<file path="src/rtl/ram_single_port_arbiter_if.sv">
// ============================================================================
// Module      : ram_single_port_arbiter_if
// Description : One requester port of the shared-RAM arbiter; the command
//               handshake goes one way and the read return comes back.
// Revision    : 1.0 - initial release
// ============================================================================
`default_nettype none

interface ram_single_port_arbiter_if #(
  parameter int ADDRESS_WIDTH = 10,
  parameter int DATA_WIDTH    = 16
);
  logic                     valid;
  logic                     ready;
  logic                     we;
  logic [ADDRESS_WIDTH-1:0] addr;
  logic [DATA_WIDTH-1:0]    di;
  logic                     rd_valid;
  logic [DATA_WIDTH-1:0]    rd_data;

  modport master (output valid, we, addr, di, input ready, rd_valid, rd_data);
  modport slave  (input valid, we, addr, di, output ready, rd_valid, rd_data);
endinterface

`default_nettype wire

</file>
<file path="src/rtl/ram_single_port_arbiter.sv">
// ============================================================================
// Module      : ram_single_port_arbiter
// Description : Two-requester round-robin arbiter in front of a single-port
//               RAM with registered RAM pins and a 3-cycle read return.
//               Define RAM_ARB_FIXED_PRIORITY_EN to make port 0 always win.
// Revision    : 1.0 - initial release
// ============================================================================
`default_nettype none

module ram_single_port_arbiter #(
  parameter int ADDRESS_WIDTH = 10,
  parameter int DATA_WIDTH    = 16
) (
  input  wire logic                     clk,
  input  wire logic                     rst_n,
  ram_single_port_arbiter_if.slave      p0_if,
  ram_single_port_arbiter_if.slave      p1_if,
  output logic                          ram_en_o,
  output logic                          ram_we_o,
  output logic [ADDRESS_WIDTH-1:0]      ram_addr_o,
  output logic [DATA_WIDTH-1:0]         ram_di_o,
  input  wire logic [DATA_WIDTH-1:0]    ram_do_i
);

  logic                     grant0;
  logic                     grant1;
  logic                     accept;
  logic                     sel_we;
  logic [ADDRESS_WIDTH-1:0] sel_addr;
  logic [DATA_WIDTH-1:0]    sel_di;

  logic                     ram_en_q,   ram_en_d;
  logic                     ram_we_q,   ram_we_d;
  logic [ADDRESS_WIDTH-1:0] ram_addr_q, ram_addr_d;
  logic [DATA_WIDTH-1:0]    ram_di_q,   ram_di_d;

  logic                     tag1_vld_q, tag1_vld_d;
  logic                     tag1_port_q, tag1_port_d;
  logic                     tag2_vld_q, tag2_vld_d;
  logic                     tag2_port_q, tag2_port_d;

  logic                     rd_valid0_q, rd_valid0_d;
  logic                     rd_valid1_q, rd_valid1_d;
  logic [DATA_WIDTH-1:0]    rd_data0_q,  rd_data0_d;
  logic [DATA_WIDTH-1:0]    rd_data1_q,  rd_data1_d;

`ifdef RAM_ARB_FIXED_PRIORITY_EN
  always_comb begin
    grant0 = rst_n & p0_if.valid;
    grant1 = rst_n & p1_if.valid & ~p0_if.valid;
  end
`else
  // last_grant_q = 1 means port 1 was served last, so port 0 wins a tie.
  logic last_grant_q, last_grant_d;

  always_comb begin
    grant0       = rst_n & p0_if.valid & (~p1_if.valid | last_grant_q);
    grant1       = rst_n & p1_if.valid & (~p0_if.valid | ~last_grant_q);
    last_grant_d = (grant0 | grant1) ? grant1 : last_grant_q;
  end

  always_ff @(posedge clk or negedge rst_n) begin
    if (!rst_n) last_grant_q <= 1'b1;
    else        last_grant_q <= last_grant_d;
  end
`endif

  always_comb begin
    accept   = grant0 | grant1;
    sel_we   = grant1 ? p1_if.we   : p0_if.we;
    sel_addr = grant1 ? p1_if.addr : p0_if.addr;
    sel_di   = grant1 ? p1_if.di   : p0_if.di;

    ram_en_d   = accept;
    ram_we_d   = accept & sel_we;
    ram_addr_d = accept ? sel_addr : ram_addr_q;
    ram_di_d   = accept ? sel_di   : ram_di_q;

    tag1_vld_d  = accept & ~sel_we;
    tag1_port_d = grant1;
    tag2_vld_d  = tag1_vld_q;
    tag2_port_d = tag1_port_q;

    // ram_do_i is valid while tag2 is live; non-target port keeps its data.
    rd_valid0_d = tag2_vld_q & ~tag2_port_q;
    rd_valid1_d = tag2_vld_q &  tag2_port_q;
    rd_data0_d  = rd_valid0_d ? ram_do_i : rd_data0_q;
    rd_data1_d  = rd_valid1_d ? ram_do_i : rd_data1_q;
  end

  always_ff @(posedge clk or negedge rst_n) begin
    if (!rst_n) begin
      ram_en_q    <= 1'b0;
      ram_we_q    <= 1'b0;
      ram_addr_q  <= '0;
      ram_di_q    <= '0;
      tag1_vld_q  <= 1'b0;
      tag1_port_q <= 1'b0;
      tag2_vld_q  <= 1'b0;
      tag2_port_q <= 1'b0;
      rd_valid0_q <= 1'b0;
      rd_valid1_q <= 1'b0;
      rd_data0_q  <= '0;
      rd_data1_q  <= '0;
    end else begin
      ram_en_q    <= ram_en_d;
      ram_we_q    <= ram_we_d;
      ram_addr_q  <= ram_addr_d;
      ram_di_q    <= ram_di_d;
      tag1_vld_q  <= tag1_vld_d;
      tag1_port_q <= tag1_port_d;
      tag2_vld_q  <= tag2_vld_d;
      tag2_port_q <= tag2_port_d;
      rd_valid0_q <= rd_valid0_d;
      rd_valid1_q <= rd_valid1_d;
      rd_data0_q  <= rd_data0_d;
      rd_data1_q  <= rd_data1_d;
    end
  end

  assign p0_if.ready    = grant0;
  assign p1_if.ready    = grant1;
  assign p0_if.rd_valid = rd_valid0_q;
  assign p1_if.rd_valid = rd_valid1_q;
  assign p0_if.rd_data  = rd_data0_q;
  assign p1_if.rd_data  = rd_data1_q;

  assign ram_en_o   = ram_en_q;
  assign ram_we_o   = ram_we_q;
  assign ram_addr_o = ram_addr_q;
  assign ram_di_o   = ram_di_q;

endmodule

`default_nettype wire

</file>
<file path="src/flat_wrapper.sv">
// flat-port wrapper written by rule: the top's interface ports become plain ports
module ram_single_port_arbiter_flat 
#(
  parameter int ADDRESS_WIDTH = 10,
  parameter int DATA_WIDTH    = 16
)
  (clk, rst_n, ram_en_o, ram_we_o, ram_addr_o, ram_di_o, ram_do_i, p0_if_valid, p0_if_we, p0_if_addr, p0_if_di, p0_if_ready, p0_if_rd_valid, p0_if_rd_data, p1_if_valid, p1_if_we, p1_if_addr, p1_if_di, p1_if_ready, p1_if_rd_valid, p1_if_rd_data);
  ram_single_port_arbiter_if #(.ADDRESS_WIDTH(ADDRESS_WIDTH), .DATA_WIDTH(DATA_WIDTH)) p0_if_i ();
  ram_single_port_arbiter_if #(.ADDRESS_WIDTH(ADDRESS_WIDTH), .DATA_WIDTH(DATA_WIDTH)) p1_if_i ();
  input  wire logic clk;
  input  wire logic rst_n;
  output logic ram_en_o;
  output logic ram_we_o;
  output logic [ADDRESS_WIDTH-1:0] ram_addr_o;
  output logic [DATA_WIDTH-1:0] ram_di_o;
  input  wire logic [DATA_WIDTH-1:0] ram_do_i;
  input wire logic [$bits(p0_if_i.valid)-1:0] p0_if_valid;
  input wire logic [$bits(p0_if_i.we)-1:0] p0_if_we;
  input wire logic [$bits(p0_if_i.addr)-1:0] p0_if_addr;
  input wire logic [$bits(p0_if_i.di)-1:0] p0_if_di;
  output wire logic [$bits(p0_if_i.ready)-1:0] p0_if_ready;
  output wire logic [$bits(p0_if_i.rd_valid)-1:0] p0_if_rd_valid;
  output wire logic [$bits(p0_if_i.rd_data)-1:0] p0_if_rd_data;
  input wire logic [$bits(p1_if_i.valid)-1:0] p1_if_valid;
  input wire logic [$bits(p1_if_i.we)-1:0] p1_if_we;
  input wire logic [$bits(p1_if_i.addr)-1:0] p1_if_addr;
  input wire logic [$bits(p1_if_i.di)-1:0] p1_if_di;
  output wire logic [$bits(p1_if_i.ready)-1:0] p1_if_ready;
  output wire logic [$bits(p1_if_i.rd_valid)-1:0] p1_if_rd_valid;
  output wire logic [$bits(p1_if_i.rd_data)-1:0] p1_if_rd_data;
  assign p0_if_i.valid = p0_if_valid;
  assign p0_if_i.we = p0_if_we;
  assign p0_if_i.addr = p0_if_addr;
  assign p0_if_i.di = p0_if_di;
  assign p0_if_ready = p0_if_i.ready;
  assign p0_if_rd_valid = p0_if_i.rd_valid;
  assign p0_if_rd_data = p0_if_i.rd_data;
  assign p1_if_i.valid = p1_if_valid;
  assign p1_if_i.we = p1_if_we;
  assign p1_if_i.addr = p1_if_addr;
  assign p1_if_i.di = p1_if_di;
  assign p1_if_ready = p1_if_i.ready;
  assign p1_if_rd_valid = p1_if_i.rd_valid;
  assign p1_if_rd_data = p1_if_i.rd_data;
  ram_single_port_arbiter #(.ADDRESS_WIDTH(ADDRESS_WIDTH), .DATA_WIDTH(DATA_WIDTH)) u_core (.clk(clk), .rst_n(rst_n), .p0_if(p0_if_i), .p1_if(p1_if_i), .ram_en_o(ram_en_o), .ram_we_o(ram_we_o), .ram_addr_o(ram_addr_o), .ram_di_o(ram_di_o), .ram_do_i(ram_do_i));
endmodule
</file>
<file path="config.mk">
export PLATFORM = ihp-sg13g2
export DESIGN_NAME = ram_single_port_arbiter_flat
export DESIGN_NICKNAME = d
export VERILOG_FILES = /design/src/rtl/ram_single_port_arbiter_if.sv /design/src/rtl/ram_single_port_arbiter.sv /design/src/flat_wrapper.sv
export SDC_FILE = /design/constraint.sdc
export NUM_CORES = 1
export LEC_CHECK = 0
export ABC_AREA = 1
export ABC_CLOCK_PERIOD_IN_PS = 2230
export BUFFER_PORTS_ARGS = -buffer_cell sg13g2_buf_2
export CAP_MARGIN = 20
export CORE_ASPECT_RATIO = 1.75
export CORE_MARGIN = 18
export CORE_UTILIZATION = 53
export DETAILED_ROUTE_END_ITERATION = 7
export GPL_TIMING_DRIVEN = 0
export MAX_ROUTING_LAYER = Metal4
export PLACE_DENSITY = 0.95
export SLEW_MARGIN = 40
export SYNTH_ARGS = -nofsm -noshare
export SYNTH_HDL_FRONTEND = slang
export SYNTH_SLANG_ARGS = --single-unit
</file>
<file path="constraint.sdc">
create_clock -name clk -period 2.23 [get_ports clk]
set_clock_uncertainty 0.15 [all_clocks]
set_input_delay 0.1115 -clock clk [delete_from_list [all_inputs] [get_ports clk]]
set_output_delay 0.1115 -clock clk [all_outputs]
set_load 0.02 [all_outputs]
</file>
==> results of run 1 <==
[final cells by class]
cell class              count  area [µm²]  share of cell area (%)
multi-input cells         189        1750                    20.2
repair buffers            240        2670                    30.8
plain buffers              17         343                    3.96
clock buffers              17         392                    4.52
inverters                  28         161                    1.86
flip-flops and latches     67        3280                    37.9
clock inverters            13        70.8                   0.817
[kinds of logic after synthesis]
| logic type | synth area share (%) |
|---|---|
| AO/OA/AOI/OAI | 8.92 |
| buffers and inverters | 9.11 |
| flip-flops | 59.3 |
| AND/OR/NAND/NOR | 22.7 |
[critical path, stage by stage]
cell,delay (ns)
dlygate4sd3_1,0.37
buf_2,0.10
nand2_2,0.05
nand2_2,0.05
buf_1,0.17
inv_4,0.05
buf_8,0.07
buf_2,0.16
buf_16,0.11
buf_1,0.23
nor3_2,0.09
nor2_1,0.10
dlygate4sd3_1,0.41
[worst min path at each step]
stage | startpoint | end | slack (ns) | cells past startpoint
after global placement | u_core.tag1_port_q | u_core.tag2_port_q | 0.04 | 0
after detailed placement | u_core.tag1_vld_q | u_core.tag2_vld_q | 0.03 | 0
after CTS | u_core.tag1_vld_q | u_core.tag2_vld_q | 0.04 | 0
after floorplan | u_core.tag1_port_q | u_core.tag2_port_q | 0.03 | 0
final | u_core.tag1_vld_q | u_core.tag2_vld_q | 0.05 | 0
after global routing | u_core.tag1_port_q | u_core.tag2_port_q | 0.05 | 0
[through the flow]
step / cells / power, mW
4_1_cts: 571 / 3.69
6_report: 571 / 3.74
2_1_floorplan: 301 / 2.33
3_3_place_gp: 438 / 2.61
5_1_grt: 571 / 3.88
3_5_place_dp: 467 / 2.66
[routing by layer]
layer   GRT usage [%]  up-vias
Metal5              -        -
Metal4           3.65        0
Metal3           15.0      239
Metal2           38.0     1555
Metal1              -     1556
[repair_timing]
item	CTS	global route
setup endpoints to repair	0	9
hold endpoints to repair	62	0
hold buffers	74	0
resized for setup	0	2
[flip-flops by register name, summed over array words and instances, names as in the netlist, 10 cells and up]
signal	count
u_core.ram_addr_o	10
u_core.ram_di_o	16
u_core.p1_if.rd_data	16
u_core.p0_if.rd_data	16
[synth_stat cells (3+ instances only)]
cell type	number
nor2_1	36
buf_16	3
buf_8	6
buf_1	4
a21oi_1	18
nand3_1	14
buf_2	4
o21ai_1	35
nor3_2	19
inv_1	25
nand2_2	5
nand2_1	34
nand2b_1	24
dfrbpq_1	67
[power by group through the flow]
| stage | sequential, mW | clock [mW] | combinational (mW) |
|---|---|---|---|
| finish | 1.99 | 0.921 | 0.827 |
| global route | 2.01 | 0.983 | 0.886 |
| CTS | 1.98 | 0.911 | 0.801 |
| detailed placement | 1.99 | 0 | 0.665 |
| global placement | 1.98 | 0 | 0.625 |
| floorplan | 2.11 | 0 | 0.214 |
==> results by group, run 1 <==
Worst setup path
  – Crit Reg-Reg Endpoint: u_core.ram_di_o[11]
  – Worst path arrival time: 2.08 ns
  – Timing startpoint of the critical path: p0_if_valid
  – Worst R2R Setup Slack: 0.33 ns
  – Worst setup path category: in2reg
  – Endpoint required time on the critical path: 2.29 ns
  – Highest fanout seen on the critical path: 8
  – Reg-to-reg critical path startpoint: u_core.last_grant_q
  – Worst reg2reg path depth: 10
  – Category of the worst setup path capture point: flop
  – Critical path capture point: u_core.ram_di_o[1]
  – Kind of launch point of the worst setup path: primary input

Clock network
  – TritonCTS sink count: 67
  – Clock input transition at the sequential cells of the worst setup and hold paths: 0.03 ns
  – TritonCTS clock tree: done
  – Clock buffer count from CTS: 17
  – Clock network latency to the later pin of the worst-skew pair: 0.33 ns
  – Setup bufs post-CTS: 0
  – CTS root buffer: buf_4
  – Maximum level of the CTS H-tree: 4
  – Clock tree buffer depth: 2

Layout
  – Finished Core Util: 85.3%
  – Growth of design area from synthesis to finish: 56.5%
  – N_diodes: 0
  – Leading cell type in the layout, fill and taps excluded: buf_2
  – Fraction of layout instances using a drive strength above 1: 34.7%
  – Net count reported at finish: 634
  – Number of filler cells placed in the layout: 306
  – Post-route cell area: 8660 µm²
  – Commonest non-fill, non-tap cells in the layout: buf_2, dlygate4sd3_1, dfrbpq_1

STA
  – Slew headroom: 89.4%
  – Worst hold slack: 0.0455 ns
  – Max frequency: 496 MHz
  – Worst path setup slack after routing: 0.212 ns
  – Fraction of the cycle the final worst path needs: 90.5%
  – Setup TNS: 0 ns
  – Number of max-fanout violations in the final report: 1
  – Period minus WS final: 2.02 ns
  – Setup Viol. Count Final: 0
  – Worst Max-Slew Pin Slew: 0.267 ns
  – Slew Viols, Final: 0
  – Final Hold Vio Count: 0
  – Unrepaired setup endpoints after global routing: no

Floorplanning
  – Tap cell count: 0
  – Top-level I/O count: 138
  – Total core area: 10,200 µm²
  – Y dimension of the die: 171 µm
  – Number of placement rows: 35
  – DIE AREA: 19,400 µm²
  – Starting utilization of the core area: 54.5%
  – Chip Width: 113 µm

Power and ir drop
  – Internal power: 2.85 mW
  – Pwr/cell area: 432 nW/µm²
  – Lkg Pwr: 194 nW
  – Peak VDD IR: 0.00227 V
  – Sw Ratio: 23.7%
  – Gate power share: 22.1%
  – Part of the power in the clock network: 24.6%
  – Power dissipated by switching net loads: 887 µW
  – Reg power frac: 53.3%

Route
  – Violation count after the first detailed-route iteration: 197
  – Aggregate routed wire length: 18.0 mm
  – Detailed-route wire length per cell: 31.5 µm
  – Number of vias per cell after detailed routing: 5.87
  – Post-detailed-route DRC marker count: 0
  – Vias post-DR: 3,350
  – Number of iterations in the first detailed-routing pass: 4
  – Metal2 wire length: 9.43 mm
  – Length of routed Metal3 wiring: 6.02 mm
  – Number of routed nets with antenna violations: 0
  – Topmost layer with routed signal wires: Metal4
  – Metal4 wire length: 2.56 mm

Run status
  – Run status: complete, but fails checks
  – Violations in the final reports: max-fanout violations

Flow run
  – Max capacitance violation total: 0

Place
  – Final Wtd Congestion: 0.715
  – PortBufs: 137
  – Post-detailed-placement half-perimeter wirelength: 11.2 mm
  – Post-placement setup slack: 0.161 ns
  – Post-detailed-placement cell area: 6990 µm²

Synthesis
  – Number of library cell types mapped by synthesis: 19
  – Syn Nets: 375
  – Portion of the post-synthesis area used by sequential elements: 59.3%
  – Leading area contributor after synthesis: dfrbpq_1
  – Synthesis Warnings: 1
  – Fraction of synthesized cell area taken by the top area cell type: 59.3%
  – Post-synthesis cell area: 5540 µm²
  – Mean Syn Cell Area: 18.4 µm²
  – Top cells by area in the synthesized netlist: dfrbpq_1, o21ai_1, nor3_2
  – Most frequently used flop master after synthesis: dfrbpq_1
  – Register bit count reported by yosys: 67
  – Mapped Cells: 301

Global route
  – Number of global-route vias before repair: 3,412
  – Global-route wire length before repair: 27.1 mm
  – Leftover overflow at the end of global routing: 0
  – Pin count of the biggest net entering global routing: 17
  – Initial antenna violation count: 0
  – Global routing usage summed across all routing layers: 18.5%

Worst hold path
  – Worst min path class: reg2reg
No activity file was read; power rests on OpenSTA's default activity.
==> run 2, diff against run 1 <==
ABC_CLOCK_PERIOD_IN_PS = 2050   (was 2230)
CORE_UTILIZATION = 49   (was 53)
PLACE_DENSITY = 0.89   (was 0.95)
clock period = 2.05 ns   (was 2.23 ns; I/O delays follow)
==> run 2 against run 1 <==
  * The run still ends with max-fanout violations unresolved
  * Power increased by 8.2%
  * Critical path depth is 1 lower
  * Clock power rose by 9.7%
  * Clock-buffer cell count did not move
  * Critical endpoint is now u_core.ram_we_o
  * Largest cell class unchanged
  * Highest routed layer unchanged
==> results by group, run 2 (synthesized netlist as in run 1, its figures left out) <==
Layout
  – Fin cells: 570
  – Commonest non-fill, non-tap cells in the layout: buf_2, dlygate4sd3_1, dfrbpq_1
  – Finished Core Util: 79.8%
  – Number of filler cells placed in the layout: 385
  – Growth of design area from synthesis to finish: 56.2%
  – Fraction of layout instances using a drive strength above 1: 34.7%
  – Leading cell type in the layout, fill and taps excluded: buf_2
  – Post-route cell area: 8650 µm²
  – Net count reported at finish: 633
  – N_diodes: 0

Worst setup path
  – Kind of launch point of the worst setup path: primary input
  – Highest fanout seen on the critical path: 8
  – Category of the worst setup path capture point: flop
  – Worst path arrival time: 2.01 ns
  – Endpoint required time on the critical path: 2.11 ns
  – Worst setup path category: in2reg

Power and ir drop
  – Sw Ratio: 24.1%
  – Lkg Pwr: 232 nW
  – Power dissipated by switching net loads: 976 µW
  – Gate power share: 21.5%
  – Internal power: 3.07 mW
  – Pwr/cell area: 468 nW/µm²
  – Part of the power in the clock network: 24.9%
  – Peak VDD IR: 0.00266 V
  – Reg power frac: 53.6%

Route
  – Metal4 wire length: 1.63 mm
  – Number of iterations in the first detailed-routing pass: 4
  – Detailed-route wire length per cell: 31.8 µm
  – Aggregate routed wire length: 18.1 mm
  – Post-detailed-route DRC marker count: 0
  – Vias post-DR: 3,378
  – Number of vias per cell after detailed routing: 5.93
  – Metal2 wire length: 10.1 mm
  – Number of routed nets with antenna violations: 0
  – Violation count after the first detailed-route iteration: 240
  – Topmost layer with routed signal wires: Metal4
  – Length of routed Metal3 wiring: 6.38 mm

Place
  – Final Wtd Congestion: 0.734
  – PortBufs: 137
  – Post-detailed-placement half-perimeter wirelength: 11.4 mm
  – Post-detailed-placement cell area: 6990 µm²
  – Placed insts: 467

Floorplanning
  – Chip Width: 116 µm
  – Tap cell count: 0
  – DIE AREA: 20,500 µm²
  – Number of placement rows: 36
  – Top-level I/O count: 138
  – Starting utilization of the core area: 51.1%
  – Total core area: 10,800 µm²
  – Y dimension of the die: 177 µm

STA
  – Max frequency: 515 MHz
  – Worst Max-Slew Pin Slew: 0.281 ns
  – Final Hold Vio Count: 0
  – Slew Viols, Final: 0
  – Number of max-fanout violations in the final report: 1
  – Fraction of the cycle the final worst path needs: 94.7%
  – Slew headroom: 88.8%
  – Setup Viol. Count Final: 0
  – Unrepaired setup endpoints after global routing: no
  – Period minus WS final: 1.94 ns

Clock network
  – Clock input transition at the sequential cells of the worst setup and hold paths: 0.03 ns
  – CTS root buffer: buf_4
  – TritonCTS sink count: 67
  – Clock network latency to the later pin of the worst-skew pair: 0.33 ns
  – Clock tree buffer depth: 2
  – Clock buffer count from CTS: 17
  – Maximum level of the CTS H-tree: 4
  – TritonCTS clock tree: done

Flow run
  – Max capacitance violation total: 0

Global route
  – Global-route wire length before repair: 26.7 mm
  – Leftover overflow at the end of global routing: 0
  – Initial antenna violation count: 0
  – Number of global-route vias before repair: 3,348
  – Global routing usage summed across all routing layers: 17.1%
  – Pin count of the biggest net entering global routing: 17

Run status
  – Violations in the final reports: max-fanout violations
  – Run status: complete, but fails checks

Worst hold path
  – Worst min path class: in2reg
[run 2: path summary, 6_finish.rpt]
check,from,end,slack [ns],cells past startpoint
max in group asynchronous,rst_n,u_core.p1_if.rd_data[11],1.06,5
min in group asynchronous,rst_n,u_core.p1_if.rd_data[4],0.13,3
setup / recovery,p1_if_valid,u_core.ram_we_o,0.11,12
hold / removal,p0_if_valid,u_core.ram_en_o,0.04,4
setup reg to reg,u_core.last_grant_q,u_core.ram_di_o[5],0.21,10
hold reg to reg,u_core.tag1_vld_q,u_core.tag2_vld_q,0.05,0
[run 2: critical path, cell delays in order]
cell and delay [ns]:
dlygate4sd3_1 0.37, buf_2 0.09, nand2_2 0.05, nand2_2 0.07
buf_1 0.17, inv_4 0.05, buf_8 0.07, buf_1 0.24
buf_8 0.15, buf_1 0.19, a21oi_1 0.07, dlygate4sd3_1 0.38
[run 2: per-layer routing]
metal | vias up | track usage [%]
Metal1 | 1560 | -
Metal2 | 1621 | 36.1
Metal3 | 197 | 14.4
Metal4 | 0 | 2.00
Metal5 | - | -
[run 2: cell type report]
type / count / area [µm²] / share of cell area (%)
Sequential cell: 67 / 3280 / 38.0
Timing Repair Buffer: 239 / 2650 / 30.6
Multi-Input combinational cell: 189 / 1750 / 20.2
Clock buffer: 17 / 392 / 4.53
Buffer: 17 / 343 / 3.97
Inverter: 28 / 161 / 1.87
Clock inverter: 13 / 70.8 / 0.818
[run 2: per-stage QoR]
step                setup WS, ns  TNS (ns)  hold WS, ns  power [mW]
floorplan                   1.14         0       0.0336        2.53
global placement           0.263         0       0.0346        2.84
detailed placement       -0.0146   -0.0613       0.0404        2.89
CTS                       0.0744         0       0.0275        3.99
global route              0.0103         0       0.0334        4.17
finish                     0.109         0       0.0423        4.05
[run 2: repair_timing]
| action | 4_1_cts | 5_1_grt |
|---|---|---|
| endpoints found under the hold margin | 61 | 0 |
| gates resized for setup | 0 | 2 |
| setup endpoints to repair | 0 | 3 |
| hold buffers | 73 | 0 |
| setup buffers | 0 | 0 |
[run 2: power groups by stage]
stage | Clock [mW] | Sequential (mW) | Combinational [mW]
final | 1.01 | 2.17 | 0.871
after global routing | 1.06 | 2.18 | 0.927
after CTS | 0.997 | 2.16 | 0.837
after detailed placement | 0 | 2.16 | 0.728
after global placement | 0 | 2.16 | 0.685
after floorplan | 0 | 2.30 | 0.233
==> run 3, diff against run 2 <==
ABC_CLOCK_PERIOD_IN_PS = 2500   (was 2050)
CORE_UTILIZATION = 53   (was 49)
PLACE_DENSITY = 0.95   (was 0.89)
clock period = 2.5 ns   (was 2.05 ns; I/O delays follow)
==> run 3 against run 2 <==
  * The run still ends with max-fanout violations unresolved
  * Non-clock buffer count grew 1
  * Final cell count grew 0.18%
  * Clock power shrank 19%
  * Cell area grew 0.15%
==> results by group, run 3 (synthesized netlist as in run 1, its figures left out) <==
Floorplanning
  – Chip Width: 113 µm
  – Top-level I/O count: 138
  – Total core area: 10,200 µm²
  – DIE AREA: 19,400 µm²
  – Number of placement rows: 35
  – Y dimension of the die: 171 µm
  – Tap cell count: 0
  – Starting utilization of the core area: 54.5%

Route
  – Number of routed nets with antenna violations: 0
  – Post-detailed-route DRC marker count: 0
  – Vias post-DR: 3,363
  – Aggregate routed wire length: 18.0 mm
  – Number of iterations in the first detailed-routing pass: 4
  – Violation count after the first detailed-route iteration: 208
  – Number of vias per cell after detailed routing: 5.89
  – Detailed-route wire length per cell: 31.6 µm

Layout
  – Multi-input logic area: 1750 µm²
  – Commonest non-fill, non-tap cells in the layout: buf_2, dlygate4sd3_1, dfrbpq_1
  – Register area: 3280 µm²
  – Growth of design area from synthesis to finish: 56.4%
  – Fraction of layout instances using a drive strength above 1: 34.3%
  – Net count reported at finish: 634
  – Fin cells: 571
  – Leading cell type in the layout, fill and taps excluded: buf_2
  – Number of filler cells placed in the layout: 305
  – N_diodes: 0

Worst hold path
  – Worst min path class: reg2reg
  – Launch instance of the worst min-delay path: u_core.tag1_vld_q

Global route
  – Global-route wire length before repair: 27.1 mm
  – Initial antenna violation count: 0
  – Most used routing layer in global routing: Metal2
  – Metal2 layer usage reported by global route: 38.0%
  – Number of global-route vias before repair: 3,412
  – GR Metal3 Demand/Resource: 15.0%
  – Leftover overflow at the end of global routing: 0
  – Global routing usage summed across all routing layers: 18.5%
  – Metal4 Resource Use GR: 3.65%
  – Pin count of the biggest net entering global routing: 17

Power and ir drop
  – Lkg Pwr: 195 nW
  – Pwr/cell area: 385 nW/µm²
  – Peak VDD IR: 0.00202 V
  – Final total power: 3.34 mW

STA
  – Number of max-fanout violations in the final report: 1
  – Worst Max-Slew Pin Slew: 0.275 ns
  – Max frequency: 460 MHz
  – Period minus WS final: 2.17 ns
  – Setup TNS: 0 ns
  – Slew Viols, Final: 0
  – Final Hold Vio Count: 0
  – Unrepaired setup endpoints after global routing: no
  – Slew headroom: 89.0%
  – Setup Viol. Count Final: 0
  – Fraction of the cycle the final worst path needs: 87.0%

Clock network
  – TritonCTS clock tree: done
  – CTS resizes: 0
  – Clock input transition at the sequential cells of the worst setup and hold paths: 0.03 ns
  – Clock network latency to the later pin of the worst-skew pair: 0.33 ns
  – Clock tree buffer depth: 2
  – Clock buffer count from CTS: 17
  – CTS root buffer: buf_4
  – TritonCTS sink count: 67
  – Maximum level of the CTS H-tree: 4

Flow run
  – Max capacitance violation total: 0

Worst setup path
  – Kind of launch point of the worst setup path: primary input
  – Category of the worst setup path capture point: flop
  – Worst setup path category: in2reg
  – Highest fanout seen on the critical path: 8
  – Reg-to-reg critical path startpoint: u_core.last_grant_q
  – Endpoint required time on the critical path: 2.56 ns
  – Timing startpoint of the critical path: rst_n
  – Worst path arrival time: 2.24 ns

Run status
  – Run status: complete, but fails checks
  – Violations in the final reports: max-fanout violations

Place
  – Final Wtd Congestion: 0.715
  – Placed insts: 467
  – PortBufs: 137
  – Post-detailed-placement half-perimeter wirelength: 11.2 mm
run 3: cell count changes in the layout (fill, tap and decap cells not counted), sizes merged:
| cell | before | now |
|---|---|---|
| dlygate4sd3 | 73 | 74 |
run 3: repair_timing:
item	4_1_cts	5_1_grt
setup endpoints to repair	0	0
setup buffers	0	0
endpoints found under the hold margin	62	0
hold buffers	74	0
run 3: area by class of cell:
cell class / count / area share, %
multi-input combinational: 189 / 20.2
clock buffer: 17 / 4.53
clock inverter: 13 / 0.817
sequential: 67 / 37.9
buffer: 17 / 3.96
timing repair buffer: 240 / 30.7
inverter: 28 / 1.86
run 3: path summary, 6_finish.rpt:
| check | to | slack, ns | depth (start not counted) |
|---|---|---|---|
| min | u_core.tag2_vld_q | 0.05 | 0 |
| max reg2reg | u_core.ram_di_o[11] | 0.59 | 10 |
| max in group asynchronous | u_core.p1_if.rd_data[11] | 1.55 | 5 |
| max | u_core.ram_di_o[1] | 0.33 | 14 |
| min in group asynchronous | u_core.ram_di_o[8] | 0.22 | 3 |
| min reg2reg | u_core.tag2_vld_q | 0.05 | 0 |
run 3: routing by layer:
metal   vias up  routed length (µm)  share of wire [%]
Metal5        -                   0                  0
Metal4        0                2410                 13
Metal3      224                6050                 34
Metal2     1585                9560                 53
Metal1     1554                   -                  -
run 3: critical path, cell delays in order:
cell           delay (ns)
buf_2                0.06
buf_1                0.16
buf_1                0.25
nand2_2              0.11
nand2_2              0.04
buf_1                0.20
inv_4                0.06
buf_8                0.08
buf_1                0.20
buf_16               0.13
buf_1                0.20
nor3_2               0.14
nor2_1               0.08
dlygate4sd3_1        0.40
run 3: report_power, final:
| part | internal, mW | switching (mW) |
|---|---|---|
| registers | 1.70 | 0.0804 |
| logic | 0.351 | 0.386 |
| clock network | 0.497 | 0.323 |
| total | 2.55 | 0.790 |
run 3: through the flow:
step | instance area [µm²] | util [%] | setup slack (ns) | hold slack (ns)
2_1_floorplan | 5540 | - | 1.59 | 0.0336
3_3_place_gp | 6780 | 66.7 | 0.678 | 0.0352
3_5_place_dp | 6990 | 68.8 | 0.418 | 0.0342
4_1_cts | 8660 | 85.2 | 0.382 | 0.0442
5_1_grt | 8660 | 85.2 | 0.194 | 0.0488
6_report | 8660 | 85.2 | 0.326 | 0.0451
